$ cat config.mk
export PLATFORM = ihp-sg13g2
export DESIGN_NAME = result_stream_buffer
export DESIGN_NICKNAME = d
export VERILOG_FILES = /design/src/rtl/result_stream_buffer.sv
export SDC_FILE = /design/constraint.sdc
export NUM_CORES = 1
export LEC_CHECK = 0
export ABC_AREA = 1
export BUFFER_PORTS_ARGS = -buffer_cell sg13g2_buf_1
export CORE_MARGIN = 20
export CORE_UTILIZATION = 45
export CTS_BUF_LIST = sg13g2_buf_2
export CTS_CLUSTER_SIZE = 5
export DETAILED_ROUTE_END_ITERATION = 8
export GPL_ROUTABILITY_DRIVEN = 0
export GPL_TIMING_DRIVEN = 0
export PLACE_DENSITY = 0.67
export REMOVE_ABC_BUFFERS = 1
export SLEW_MARGIN = 5
export SYNTH_ARGS = -nofsm -noshare
export SYNTH_HDL_FRONTEND = slang
export SYNTH_SLANG_ARGS = --single-unit
$ cat constraint.sdc
create_clock -name clk -period 2.3 [get_ports clk]
set_input_delay 0.115 -clock clk [delete_from_list [all_inputs] [get_ports clk]]
set_output_delay 0.115 -clock clk [all_outputs]
set_load 0.1 [all_outputs]
$ cat src/rtl/result_stream_buffer.sv
// rtl/result_stream_buffer.sv - show-ahead elastic buffer for the 20-bit result stream
//
// Purpose:
//   Captures the upstream combinational stage's result word under a
//   valid/ready handshake. Holds it in a DEPTH-entry show-ahead FIFO.
//   Keeps a saturating count of accepted words. When RESULT_SIG_EN is
//   defined, it also folds every accepted word into a running signature.
//
// Optional feature macro: RESULT_SIG_EN
//   defined     : signature <= rotl1(signature) ^ input_data on each push
//   not defined : no signature register; signature output tied to 0
//
// Ports:
//   clk          in   rising-edge clock
//   rst_n        in   asynchronous active-low reset
//   clr          in   synchronous flush of FIFO, counter and signature
//   in_valid     in   upstream word present
//   in_ready     out  buffer can accept a word (registered state only)
//   input_data   in   DATA_W word from the upstream stage
//   out_valid    out  head word available
//   out_ready    in   consumer accepts the head word
//   output_data  out  head word (0 when empty)
//   level        out  occupancy 0..DEPTH
//   accepted_cnt out  saturating count of accepted words
//   signature    out  running signature (0 when feature disabled)

module result_stream_buffer #(
   parameter int DATA_W = 20,
   parameter int DEPTH  = 4,
   parameter int CNT_W  = 16
) (
   input  logic                     clk,
   input  logic                     rst_n,
   input  logic                     clr,
   input  logic                     in_valid,
   output logic                     in_ready,
   input  logic [DATA_W-1:0]        input_data,
   output logic                     out_valid,
   input  logic                     out_ready,
   output logic [DATA_W-1:0]        output_data,
   output logic [$clog2(DEPTH):0]   level,
   output logic [CNT_W-1:0]         accepted_cnt,
   output logic [DATA_W-1:0]        signature
);

   localparam int PTR_W = $clog2(DEPTH);
   localparam int LVL_W = PTR_W + 1;

   logic [DATA_W-1:0] r_mem [DEPTH];
   logic [PTR_W-1:0]  r_wr_ptr;
   logic [PTR_W-1:0]  r_rd_ptr;
   logic [LVL_W-1:0]  r_level;
   logic [CNT_W-1:0]  r_cnt;

   logic              w_in_ready;
   logic              w_out_valid;
   logic              w_push;
   logic              w_pop;

   // Both flags depend only on the registered level. A pop in a full cycle
   // therefore never opens the input in that same cycle.
   assign w_in_ready  = (r_level != LVL_W'(DEPTH));
   assign w_out_valid = (r_level != '0);
   assign w_push      = in_valid  && w_in_ready;
   assign w_pop       = w_out_valid && out_ready;

   assign in_ready     = w_in_ready;
   assign out_valid    = w_out_valid;
   assign level        = r_level;
   assign accepted_cnt = r_cnt;

   // Show-ahead read. Zero is forced when empty, so stale storage never leaks out.
   assign output_data  = w_out_valid ? r_mem[r_rd_ptr] : '0;

   // Storage needs no reset. Its contents are only observed through valid entries.
   always_ff @(posedge clk) begin
      if (w_push && !clr) begin
         r_mem[r_wr_ptr] <= input_data;
      end
   end

   always_ff @(posedge clk or negedge rst_n) begin
      if (!rst_n) begin
         r_wr_ptr <= '0;
         r_rd_ptr <= '0;
         r_level  <= '0;
         r_cnt    <= '0;
      end else if (clr) begin
         // Flush wins over any push/pop presented in the same cycle.
         r_wr_ptr <= '0;
         r_rd_ptr <= '0;
         r_level  <= '0;
         r_cnt    <= '0;
      end else begin
         if (w_push) begin
            r_wr_ptr <= r_wr_ptr + PTR_W'(1);
            if (r_cnt != {CNT_W{1'b1}}) begin
               r_cnt <= r_cnt + CNT_W'(1);
            end
         end
         if (w_pop) begin
            r_rd_ptr <= r_rd_ptr + PTR_W'(1);
         end
         if (w_push && !w_pop) begin
            r_level <= r_level + LVL_W'(1);
         end else if (w_pop && !w_push) begin
            r_level <= r_level - LVL_W'(1);
         end
      end
   end

`ifdef RESULT_SIG_EN
   logic [DATA_W-1:0] r_sig;

   always_ff @(posedge clk or negedge rst_n) begin
      if (!rst_n) begin
         r_sig <= '0;
      end else if (clr) begin
         r_sig <= '0;
      end else if (w_push) begin
         r_sig <= {r_sig[DATA_W-2:0], r_sig[DATA_W-1]} ^ input_data;
      end
   end

   assign signature = r_sig;
`else
   assign signature = '0;
`endif

endmodule

==> impl_metrics.csv, run 1 <==
group,metric,value,unit
setup_path,crit_type,"flop to primary output",
synth,post-synth-top-area-cell,"dfrbpq_1",
sta,relSlewSlack,82.6,%
synth,synth_area_leaders,"dfrbpq_1, o21ai_1, nand2_1",
worst_hold_path,hold_end,"r_rd_ptr[0]",
synth,synth_top_area_share,53.1,%
pwr,finalPower,0.00643,W
drt,wl_metal3,8.26,mm
drt,wirelength,19.2,mm
sta,period_minus_slack,2070,ps
synth,synthCells,645,
clocking,tritoncts,"done",
synth,ys_ff_latch,103,
grt,grt_max_degree,17,
clocking,clock_sinks,103,
cells_and_area,finish.utilization,55.4,%
drt,drtAntennaViolNets,0,
worst_hold_path,worstHoldPathCells,5,
clocking,worstSkewPairLatency,350,ps
grt,grt_pass1_wl,30.1,mm
sta,drv_fanout,1,
drt,post-route-drc-count,0,
die,die-area,0.0343,mm²
setup_path,reg2reg_depth,12,
cells_and_area,nets,877,
sta,setup_viol,0,
cells_and_area,drive_gt1_share,6.29,%
die,die_h,185,µm
cells_and_area,syn2layout_area_growth,18.2,%
clocking,ctsHtreeMaxLevel,4,
synth,synth.distinct_cells,20,
place,dpl.hpwl,14.6,mm
drt,first_pass_iters,4,
synth,synth_warnings,1,
drt,viasPerCell,5.33,
synth,synthSimpleGateAreaFrac,23.2,%
grt,grt_pass1_vias,4574,
sta,clock.fmax,482,MHz
job,drv_cap,0,
drt,wl_metal2,10.2,mm
synth,synth_comb_area_leader,"simple AND/OR/NAND/NOR gates",
die,core_area,0.0203,mm²
setup_path,arrival,1960,ps
clocking,cts_root_buf,"buf_2",
place,numPortBuffers,65,
drt,wl_metal4,801,µm
status,outcome,"finished, violations left",
die,start_util,46.8,%
clocking,cts_buffers,17,
cells_and_area,diodes,0,
setup_path,startpoint_type,"flop",
sta,setup_tns,0,ps
status,violations,"max-fanout violations",
cells_and_area,num-fill-cells,1164,
drt,drtIter0Drc,215,
clocking,clkSlewWorstSetupHoldPaths,80,ps
clocking,cts_buffer_depth,2,
die,die_w,185,µm
setup_path,worstReg2RegEnd,"accepted_cnt[13]",
sta,hold_viol,0,
sta,rsz0062_at_grt,"false",
die,taps,0,
die,fp-row-count,37,
sta,drv_slew,0,
sta,post-route-period-util,90.1,%
die,ios,86,
drt,wl_per_cell,22.4,µm
setup_path,r2r-start,"accepted_cnt[0]",
grt,gr-total-overflow,0,
sta,worst_pin_slew,436,ps
synth,mappedNetlistArea,0.00950,mm²
grt,grt_antenna_before_repair,0,
drt,vias,4575,
worst_hold_path,hp-class,"primary input to flop",
setup_path,r2r_slack,330,ps
setup_path,cp-end-kind,"primary output",
worst_hold_path,holdCritStartpoint,"out_ready",
synth,synth_compound_area_share,14.2,%
synth,synth-main-ff-cell,"dfrbpq_1",
pwr,power.density,573,mW/mm²
sta,skew,12.8,ps
synth,synth_xor_area_share,0.153,%
pwr,power.leakage,608,nW
pwr,ir_worst_vdd,15000,µV
setup_path,critical_path.max_fanout,8,
setup_path,critPathRequiredTime,2180,ps
synth,ys_seq_area_share,53.1,%
synth,synthMuxAreaShare,0,%
synth,avgSynthCellArea,14.7,µm²
grt,grt_usage,7.72,%
==> stage by stage <==
step / instances / hold WS, ps / cell area [µm²] / setup slack [ps]
floorplan: 682 / 174 / 9710 / -228
global placement: 747 / 273 / 10200 / -253
detailed placement: 812 / 280 / 10700 / 363
CTS: 859 / 30.3 / 11200 / 2.42
global route: 859 / 15.4 / 11200 / 2.68
finish: 859 / 60.8 / 11200 / 227
==> layer usage <==
| layer | global-route usage (%) | up-vias | part of all wire [%] |
|---|---|---|---|
| Metal5 | 0 | - | 0 |
| Metal4 | 0 | 0 | 4.2 |
| Metal3 | 11.8 | 124 | 43 |
| Metal2 | 19.9 | 1993 | 53 |
| Metal1 | - | 2458 | - |
==> layout make-up <==
type                            count  area, µm²  area share [%]
Inverter                           68        370            3.30
Tie cell                          100        726            6.47
Timing Repair Buffer              151       1310            11.6
Multi-Input combinational cell    411       3570            31.8
Sequential cell                   103       5050            45.0
Clock inverter                      9       49.0           0.436
Clock buffer                       17        154            1.37
==> worst max-delay path by stage <==
| stage | from | depth (start not counted) | endpoint | slack, ps |
|---|---|---|---|---|
| after floorplan | level[1] | 6 | r_mem[1][0] | -230 |
| after global placement | r_rd_ptr[0] | 5 | output_data[18] | -250 |
| after detailed placement | accepted_cnt[0] | 12 | accepted_cnt[14] | 360 |
| after CTS | r_rd_ptr[0] | 10 | output_data[18] | 2 |
| after global routing | r_rd_ptr[0] | 10 | output_data[10] | 3 |
| final | r_rd_ptr[0] | 10 | output_data[11] | 230 |
==> cell usage after synthesis, types with 2 or more instances <==
cell type,number
nand2b_1,42
o21ai_1,105
nor2b_1,2
nand4_1,2
buf_1,58
dfrbpq_1,103
a21oi_1,44
nor2_1,25
buf_4,2
nand2_1,106
nand2_2,22
nand3_1,42
nor3_2,4
nor3_1,15
inv_1,68
==> where the power goes <==
group	total (W)	internal [W]	switching, W
clock	0.000553	0.000157	0.000395
combinational	0.00237	0.000593	0.00177
sequential	0.00351	0.00331	0.000206
==> cells in the final DEF (no fill, tap or decap), types with 4 or more instances in the layout <==
master | synthesis | layout
nor2_1 | 25 | 25
inv_1 | 68 | 77
dlygate4sd3_1 | 0 | 21
nand2_2 | 22 | 22
o21ai_1 | 105 | 105
tielo | 1 | 20
nand2b_1 | 42 | 42
nand3_1 | 42 | 42
tiehi | 1 | 80
buf_1 | 58 | 119
buf_2 | 0 | 28
nor3_2 | 4 | 4
nand2_1 | 106 | 106
nor3_1 | 15 | 15
a21oi_1 | 44 | 44
dfrbpq_1 | 103 | 103
==> registers in the layout, summed over array words and instances (netlist names) <==
signal        count
r_mem            80
accepted_cnt     16
level             3
r_rd_ptr          2
r_wr_ptr          2
==> cell families after synthesis <==
family / Yosys count
AOI/OAI and AO/OA: 149
other: 2
buffers and inverters: 129
xor gates and xnor gates: 1
and+or+nand+nor: 261
DFF: 103
==> worst max-delay path, cell delays in order, from the launching register on <==
cell      delay [ps]
dfrbpq_1         190
buf_1            130
buf_2            180
inv_1             50
buf_1            140
buf_1            150
buf_1            170
nand2b_1          70
nand3_1           90
a21oi_1           90
buf_1            360
==> what timing repair did <==
| action | in CTS | in global routing |
|---|---|---|
| endpoints found under the setup margin | 0 | 13 |
| hold endpoints to repair | 75 | 0 |
| hold buffers | 21 | 0 |
| setup buffers | 0 | 0 |
| gates resized for setup | 0 | 11 |
(Power assumes the default switching activity.)
==> run 2, diff against run 1 <==
--- a/config.mk
+++ b/config.mk
@@ -5,8 +5,9 @@
 export SDC_FILE = /design/constraint.sdc
 export NUM_CORES = 1
 export LEC_CHECK = 0
-export ABC_AREA = 1
+export ABC_AREA = 0
 export BUFFER_PORTS_ARGS = -buffer_cell sg13g2_buf_1
+export CORE_ASPECT_RATIO = 1.25
 export CORE_MARGIN = 20
 export CORE_UTILIZATION = 45
 export CTS_BUF_LIST = sg13g2_buf_2
==> run 2 against run 1 <==
Compared with the run above:
- the flow still finishes with violations (max-fanout violations)
- final cell count down 28%
- die area down 0.96%
- synthesized cell count down 35%
- non-clock buffer count down 22
- setup slack worse by 45 ps
- critical path depth down 5
- clock power down 3%
- critical path type unchanged
==> impl_metrics.csv, run 2 <==
group,metric,value,unit
place,placed_area,0.0103,mm²
worst_hold_path,holdCritStartpoint,"clr",
die,taps,0,
synth,avgSynthCellArea,22.3,µm²
cells_and_area,stdcell_area,0.0109,mm²
synth,yosys-top-cells-count,"dfrbpq_1, mux2_1, buf_1, nand3_1, and2_1",
die,die_w,169,µm
drt,wirelength,17.4,mm
pwr,p_seq_share,69.5,%
clocking,cts_buffers,17,
sta,period_minus_slack,2120,ps
sta,skew,10.3,ps
synth,synth_warnings,1,
drt,first_pass_iters,4,
grt,gr-total-overflow,0,
drt,viasPerCell,5.69,
sta,drv_fanout,1,
die,die-area,0.0340,mm²
drt,wl_per_cell,28.0,µm
setup_path,crit_type,"flop to primary output",
clocking,worstSkewPairLatency,360,ps
setup_path,critPathLaunch,"r_rd_ptr[0]",
synth,post-synth-top-area-cell,"dfrbpq_1",
synth,ys_ff_latch,103,
cells_and_area,nets,638,
sta,worst_pin_slew,441,ps
drt,drtIter0Drc,135,
place,numPortBuffers,65,
synth,yosysMostFrequentCell,"dfrbpq_1",
cells_and_area,layout_commonest_cell,"buf_1",
place,dpl.hpwl,13.3,mm
setup_path,arrival,2000,ps
grt,grt_usage,7.12,%
pwr,power.share.switching,21.7,%
grt,grt_max_degree,17,
cells_and_area,mostFrequentLayoutCells,"buf_1, dfrbpq_1, mux2_1",
pwr,power.density,405,mW/mm²
grt,gr-max-usage-layer,"Metal2",
sta,post-route-period-util,92.1,%
status,outcome,"finished, violations left",
pwr,power.leakage,619,nW
synth,synth.distinct_cells,35,
grt,use_metal4,0,%
setup_path,r2r-start,"level[1]",
pwr,intPower,0.00344,W
die,start_util,46.9,%
synth,synth_top_area_share,53.9,%
synth,synth-main-ff-cell,"dfrbpq_1",
die,ios,86,
grt,grt_antenna_before_repair,0,
clocking,cts_root_buf,"buf_2",
pwr,ir_worst_vdd,4170,µV
job,drv_cap,0,
synth,mappedNetlistArea,0.00936,mm²
clocking,clkSlewWorstSetupHoldPaths,70,ps
cells_and_area,syn2layout_area_growth,16.2,%
grt,grtUsagemetal2,18.6,%
status,violations,"max-fanout violations",
sta,clock.fmax,472,MHz
clocking,clock_sinks,103,
setup_path,critPathRequiredTime,2180,ps
sta,hold_viol,0,
setup_path,cp-end-kind,"primary output",
worst_hold_path,hp-class,"primary input to flop",
die,die_h,201,µm
setup_path,startpoint_type,"flop",
cells_and_area,regMostFlops,"r_mem",
synth,synthCells,419,
sta,rsz0062_at_grt,"false",
cells_and_area,drive_gt1_share,3.55,%
grt,grt_pass1_vias,3818,
drt,vias,3528,
die,fp-row-count,41,
pwr,clockPowerShare,12.2,%
grt,grtUsagemetal3,10.8,%
clocking,cts_buffer_depth,2,
pwr,comb_power_share,18.4,%
clocking,cts_resized,0,
sta,relSlewSlack,82.4,%
pwr,p_sw,0.000955,W
drt,drtAntennaViolNets,0,
setup_path,critical_path.max_fanout,8,
cells_and_area,finish.utilization,54.5,%
synth,synth_area_leaders,"dfrbpq_1, mux2_1, mux4_1",
sta,drv_slew,0,
cells_and_area,diodes,0,
drt,post-route-drc-count,0,
clocking,post-cts-setup-buffer-count,0,
clocking,ctsHtreeMaxLevel,4,
cells_and_area,largest_reg_flops,80,
sta,setup_viol,0,
die,core_area,0.0199,mm²
grt,grt_pass1_wl,26.7,mm
synth,ys_seq_area_share,53.9,%
clocking,tritoncts,"done",
## run 2: changes by cell type after synthesis, sizes merged, moves of 9 or more
cell    previous run  this run
nor2              25        15
nand3             42        25
a21oi             44         9
nand2b            42         1
inv               68         6
and2               0        22
mux4               0        20
nor3              19         3
buf               61        52
mux2               0        82
nand2            128        18
o21ai            105        11
## run 2: per-stage QoR
stage                     instances  total power (W)  setup TNS [ps]  hold slack [ps]  worst slack [ps]
after floorplan                 465          0.00372               0              168               210
after CTS                       620          0.00442               0             79.1               124
after global placement          530          0.00386           -6070              308              -196
after detailed placement        574          0.00390               0              311               526
final                           620          0.00440               0             88.9               182
after global routing            620          0.00455               0             50.9              8.46
## run 2: logic make-up (layout without fill, tap and decap cells)
| family | count (synthesis) | in the layout | share of synthesized area [%] |
|---|---|---|---|
| multiplexers | 102 | 102 | 24.0 |
| AND/OR/NAND/NOR | 119 | 119 | 11.8 |
| XOR/XNOR | 6 | 6 | 0.931 |
| flip-flops | 103 | 103 | 53.9 |
| other | 2 | 100 | 0.155 |
| AO/OA/AOI/OAI | 29 | 29 | 3.20 |
| buffers and inverters | 58 | 161 | 5.91 |
## run 2: critical path, cell delays in order (launching register included)
cell and delay (ps):
dfrbpq_1 190, buf_1 300, buf_1 440, mux4_1 270, and2_1 100, buf_1 350
## run 2: area by class of cell
type	instances	area, µm²
multi-input cells	256	3740
flip-flops and latches	103	5050
repair buffers	129	1120
clock inverters	9	49.0
fillers	1095	9070
inverters	6	34.5
clock buffers	17	154
tie cells	100	726
## run 2: what timing repair did
action / 4_1_cts / 5_1_grt
hold buffers: 20 / 0
endpoints found under the setup margin: 0 / 0
hold endpoints to repair: 78 / 0
## run 2: final timing paths
kind	slack, ps	cells past startpoint	to
worst max-delay path	180	5	output_data[5]
worst min-delay path	90	3	r_wr_ptr[0]
worst max register to register	590	8	r_mem[3][6]
worst min register to register	330	1	r_mem[3][18]
max in group asynchronous	1880	3	level[0]
min in group asynchronous	110	2	accepted_cnt[9]
## run 2: layer usage
metal | part of all wire (%) | up-vias | wire, µm
Metal3 | 43 | 59 | 7540
Metal1 | - | 1858 | -
Metal2 | 55 | 1611 | 9570
Metal5 | 0 | - | 0
Metal4 | 1.5 | 0 | 261
## run 2: power groups by stage
stage                     clock [W]  combinational (W)  sequential, W
after floorplan                   0           0.000614        0.00310
after detailed placement          0           0.000786        0.00311
after CTS                  0.000552           0.000814        0.00306
after global routing       0.000612           0.000865        0.00308
after global placement            0           0.000746        0.00312
final                      0.000535           0.000808        0.00306
==> run 3, diff against run 2 <==
--- a/config.mk
+++ b/config.mk
@@ -16,7 +16,6 @@
 export GPL_ROUTABILITY_DRIVEN = 0
 export GPL_TIMING_DRIVEN = 0
 export PLACE_DENSITY = 0.67
-export REMOVE_ABC_BUFFERS = 1
 export SLEW_MARGIN = 5
 export SYNTH_ARGS = -nofsm -noshare
 export SYNTH_HDL_FRONTEND = slang
==> run 3 against run 2 <==
Compared with the run above:
- the flow still finishes with violations (max-fanout violations)
- count of clock-buffer cells in the layout did not move
- sequential share of layout area fell by 1.7 points
- clock power fell by 0.7%
- design area rose by 3.7%
- global-route usage rose by 0.059 points
==> impl_metrics.csv, run 3 (synthesized netlist as in run 2, its figures left out) <==
group,metric,value,unit
status,outcome,"finished, violations left",
status,violations,"max-fanout violations",
cells_and_area,regMostFlops,"r_mem",
place,place_inst,607,
grt,grt_pass1_wl,27.1,mm
cells_and_area,diodes,0,
setup_path,arrival,1970,ps
cells_and_area,layout_commonest_cell,"buf_1",
setup_path,critical_path.max_fanout,8,
drt,drtAntennaViolNets,0,
sta,skew,10.5,ps
die,core_area,0.0199,mm²
sta,setup_tns,0,ps
clocking,clkSlewWorstSetupHoldPaths,80,ps
cells_and_area,nets,672,
cells_and_area,drive_gt1_share,7.49,%
cells_and_area,finish.utilization,56.6,%
die,fp-row-count,41,
setup_path,crit_type,"flop to primary output",
drt,wl_metal3,7.44,mm
grt,grt_usage,7.18,%
place,dpl.hpwl,13.2,mm
setup_path,worstReg2RegEnd,"r_mem[3][18]",
drt,wl_metal4,152,µm
cells_and_area,num-fill-cells,1062,
setup_path,critPathRequiredTime,2180,ps
setup_path,startpoint_type,"flop",
job,drv_cap,0,
setup_path,r2r_slack,640,ps
clocking,post-cts-setup-buffer-count,0,
drt,first_pass_iters,4,
sta,hold-worst-slack,72.7,ps
die,die_h,201,µm
grt,grt_pass1_vias,3988,
sta,rsz0062_at_grt,"false",
setup_path,reg2reg_depth,8,
clocking,cts_buffer_depth,2,
sta,relSlewSlack,81.4,%
sta,hold_viol,0,
sta,post-route-period-util,90.5,%
cells_and_area,seq_area,0.00505,mm²
clocking,clock_sinks,103,
worst_hold_path,worstHoldPathCells,3,
setup_path,r2r-start,"level[0]",
drt,post-route-drc-count,0,
die,ios,86,
drt,wl_metal2,9.57,mm
pwr,ir_worst_vdd,3420,µV
worst_hold_path,holdCritStartpoint,"clr",
die,die_w,169,µm
die,start_util,46.9,%
grt,grt_max_degree,17,
cells_and_area,largest_reg_flops,80,
grt,gr-total-overflow,0,
sta,drv_fanout,1,
die,taps,0,
clocking,cts_buffers,17,
setup_path,cp-end-kind,"primary output",
clocking,worstSkewPairLatency,340,ps
worst_hold_path,hp-class,"primary input to flop",
pwr,power.leakage,601,nW
clocking,ctsHtreeMaxLevel,4,
drt,viasPerCell,5.46,
cells_and_area,multiInputGateArea,0.00374,mm²
drt,wl_per_cell,26.2,µm
drt,vias,3572,
cells_and_area,mostFrequentLayoutCells,"buf_1, dfrbpq_1, mux2_1",
worst_hold_path,hold_end,"accepted_cnt[14]",
drt,wirelength,17.2,mm
sta,clock.fmax,481,MHz
grt,grt_antenna_before_repair,0,
cells_and_area,syn2layout_area_growth,20.5,%
cells_and_area,stdcell_count,654,
sta,worst_pin_slew,467,ps
sta,setup_viol,0,
clocking,cts_root_buf,"buf_2",
pwr,power.density,392,mW/mm²
place,numPortBuffers,63,
die,die-area,0.0340,mm²
clocking,tritoncts,"done",
drt,drtIter0Drc,125,
sta,period_minus_slack,2080,ps
sta,drv_slew,0,
==> run 3: changes by cell type in the layout (fill, tap and decap cells not counted), sizes merged <==
cell	change
dlygate4sd3	+1
buf	+33
==> run 3: per-stage QoR <==
stage / power, W / cell area [µm²] / setup slack [ps]
2_1_floorplan: 0.00375 / 10100 / 449
3_3_place_gp: 0.00388 / 10500 / 838
3_5_place_dp: 0.00392 / 10700 / 565
4_1_cts: 0.00445 / 11300 / 147
5_1_grt: 0.00459 / 11300 / 2.21
6_report: 0.00442 / 11300 / 219
==> run 3: timing repair <==
item / CTS / global route
hold buffers: 20 / 1
resized for setup: 0 / 5
endpoints found under the hold margin: 76 / 1
setup endpoints to repair: 0 / 5
==> run 3: worst max-delay path by stage <==
stage,slack [ps],from,to,depth (start not counted)
4_1_cts,150,level[0],output_data[4],8
6_report,220,level[0],output_data[13],8
3_5_place_dp,560,level[0],output_data[4],8
5_1_grt,2,level[0],output_data[0],8
2_1_floorplan,450,level[0],output_data[10],5
3_3_place_gp,840,level[0],output_data[18],6
==> run 3: worst max-delay path: stages (launching register included) <==
cell and delay, ps:
dfrbpq_1 230, buf_4 120, buf_1 150, or3_1 120, buf_1 130, buf_1 150, buf_1 220, and2_1 140
buf_1 360
==> run 3: per-layer routing <==
layer	global-route usage [%]	up-vias	share of wire [%]
Metal1	-	1934	-
Metal2	18.8	1596	56
Metal3	10.9	42	43
Metal4	0	0	0.89
Metal5	0	-	0
==> run 3: cell type report <==
type | count | area share [%]
clock inverter | 9 | 0.434
timing repair buffer | 111 | 8.91
inverter | 6 | 0.306
tie | 100 | 6.44
buffer | 52 | 4.60
multi-input combinational | 256 | 33.2
sequential | 103 | 44.7
clock buffer | 17 | 1.37
==> run 3: report_power, final <==
| group | total [W] | switching [W] | internal (W) |
|---|---|---|---|
| clock network | 0.000531 | 0.000374 | 0.000157 |
| registers | 0.00305 | 0.000131 | 0.00292 |
| logic | 0.000832 | 0.000445 | 0.000387 |
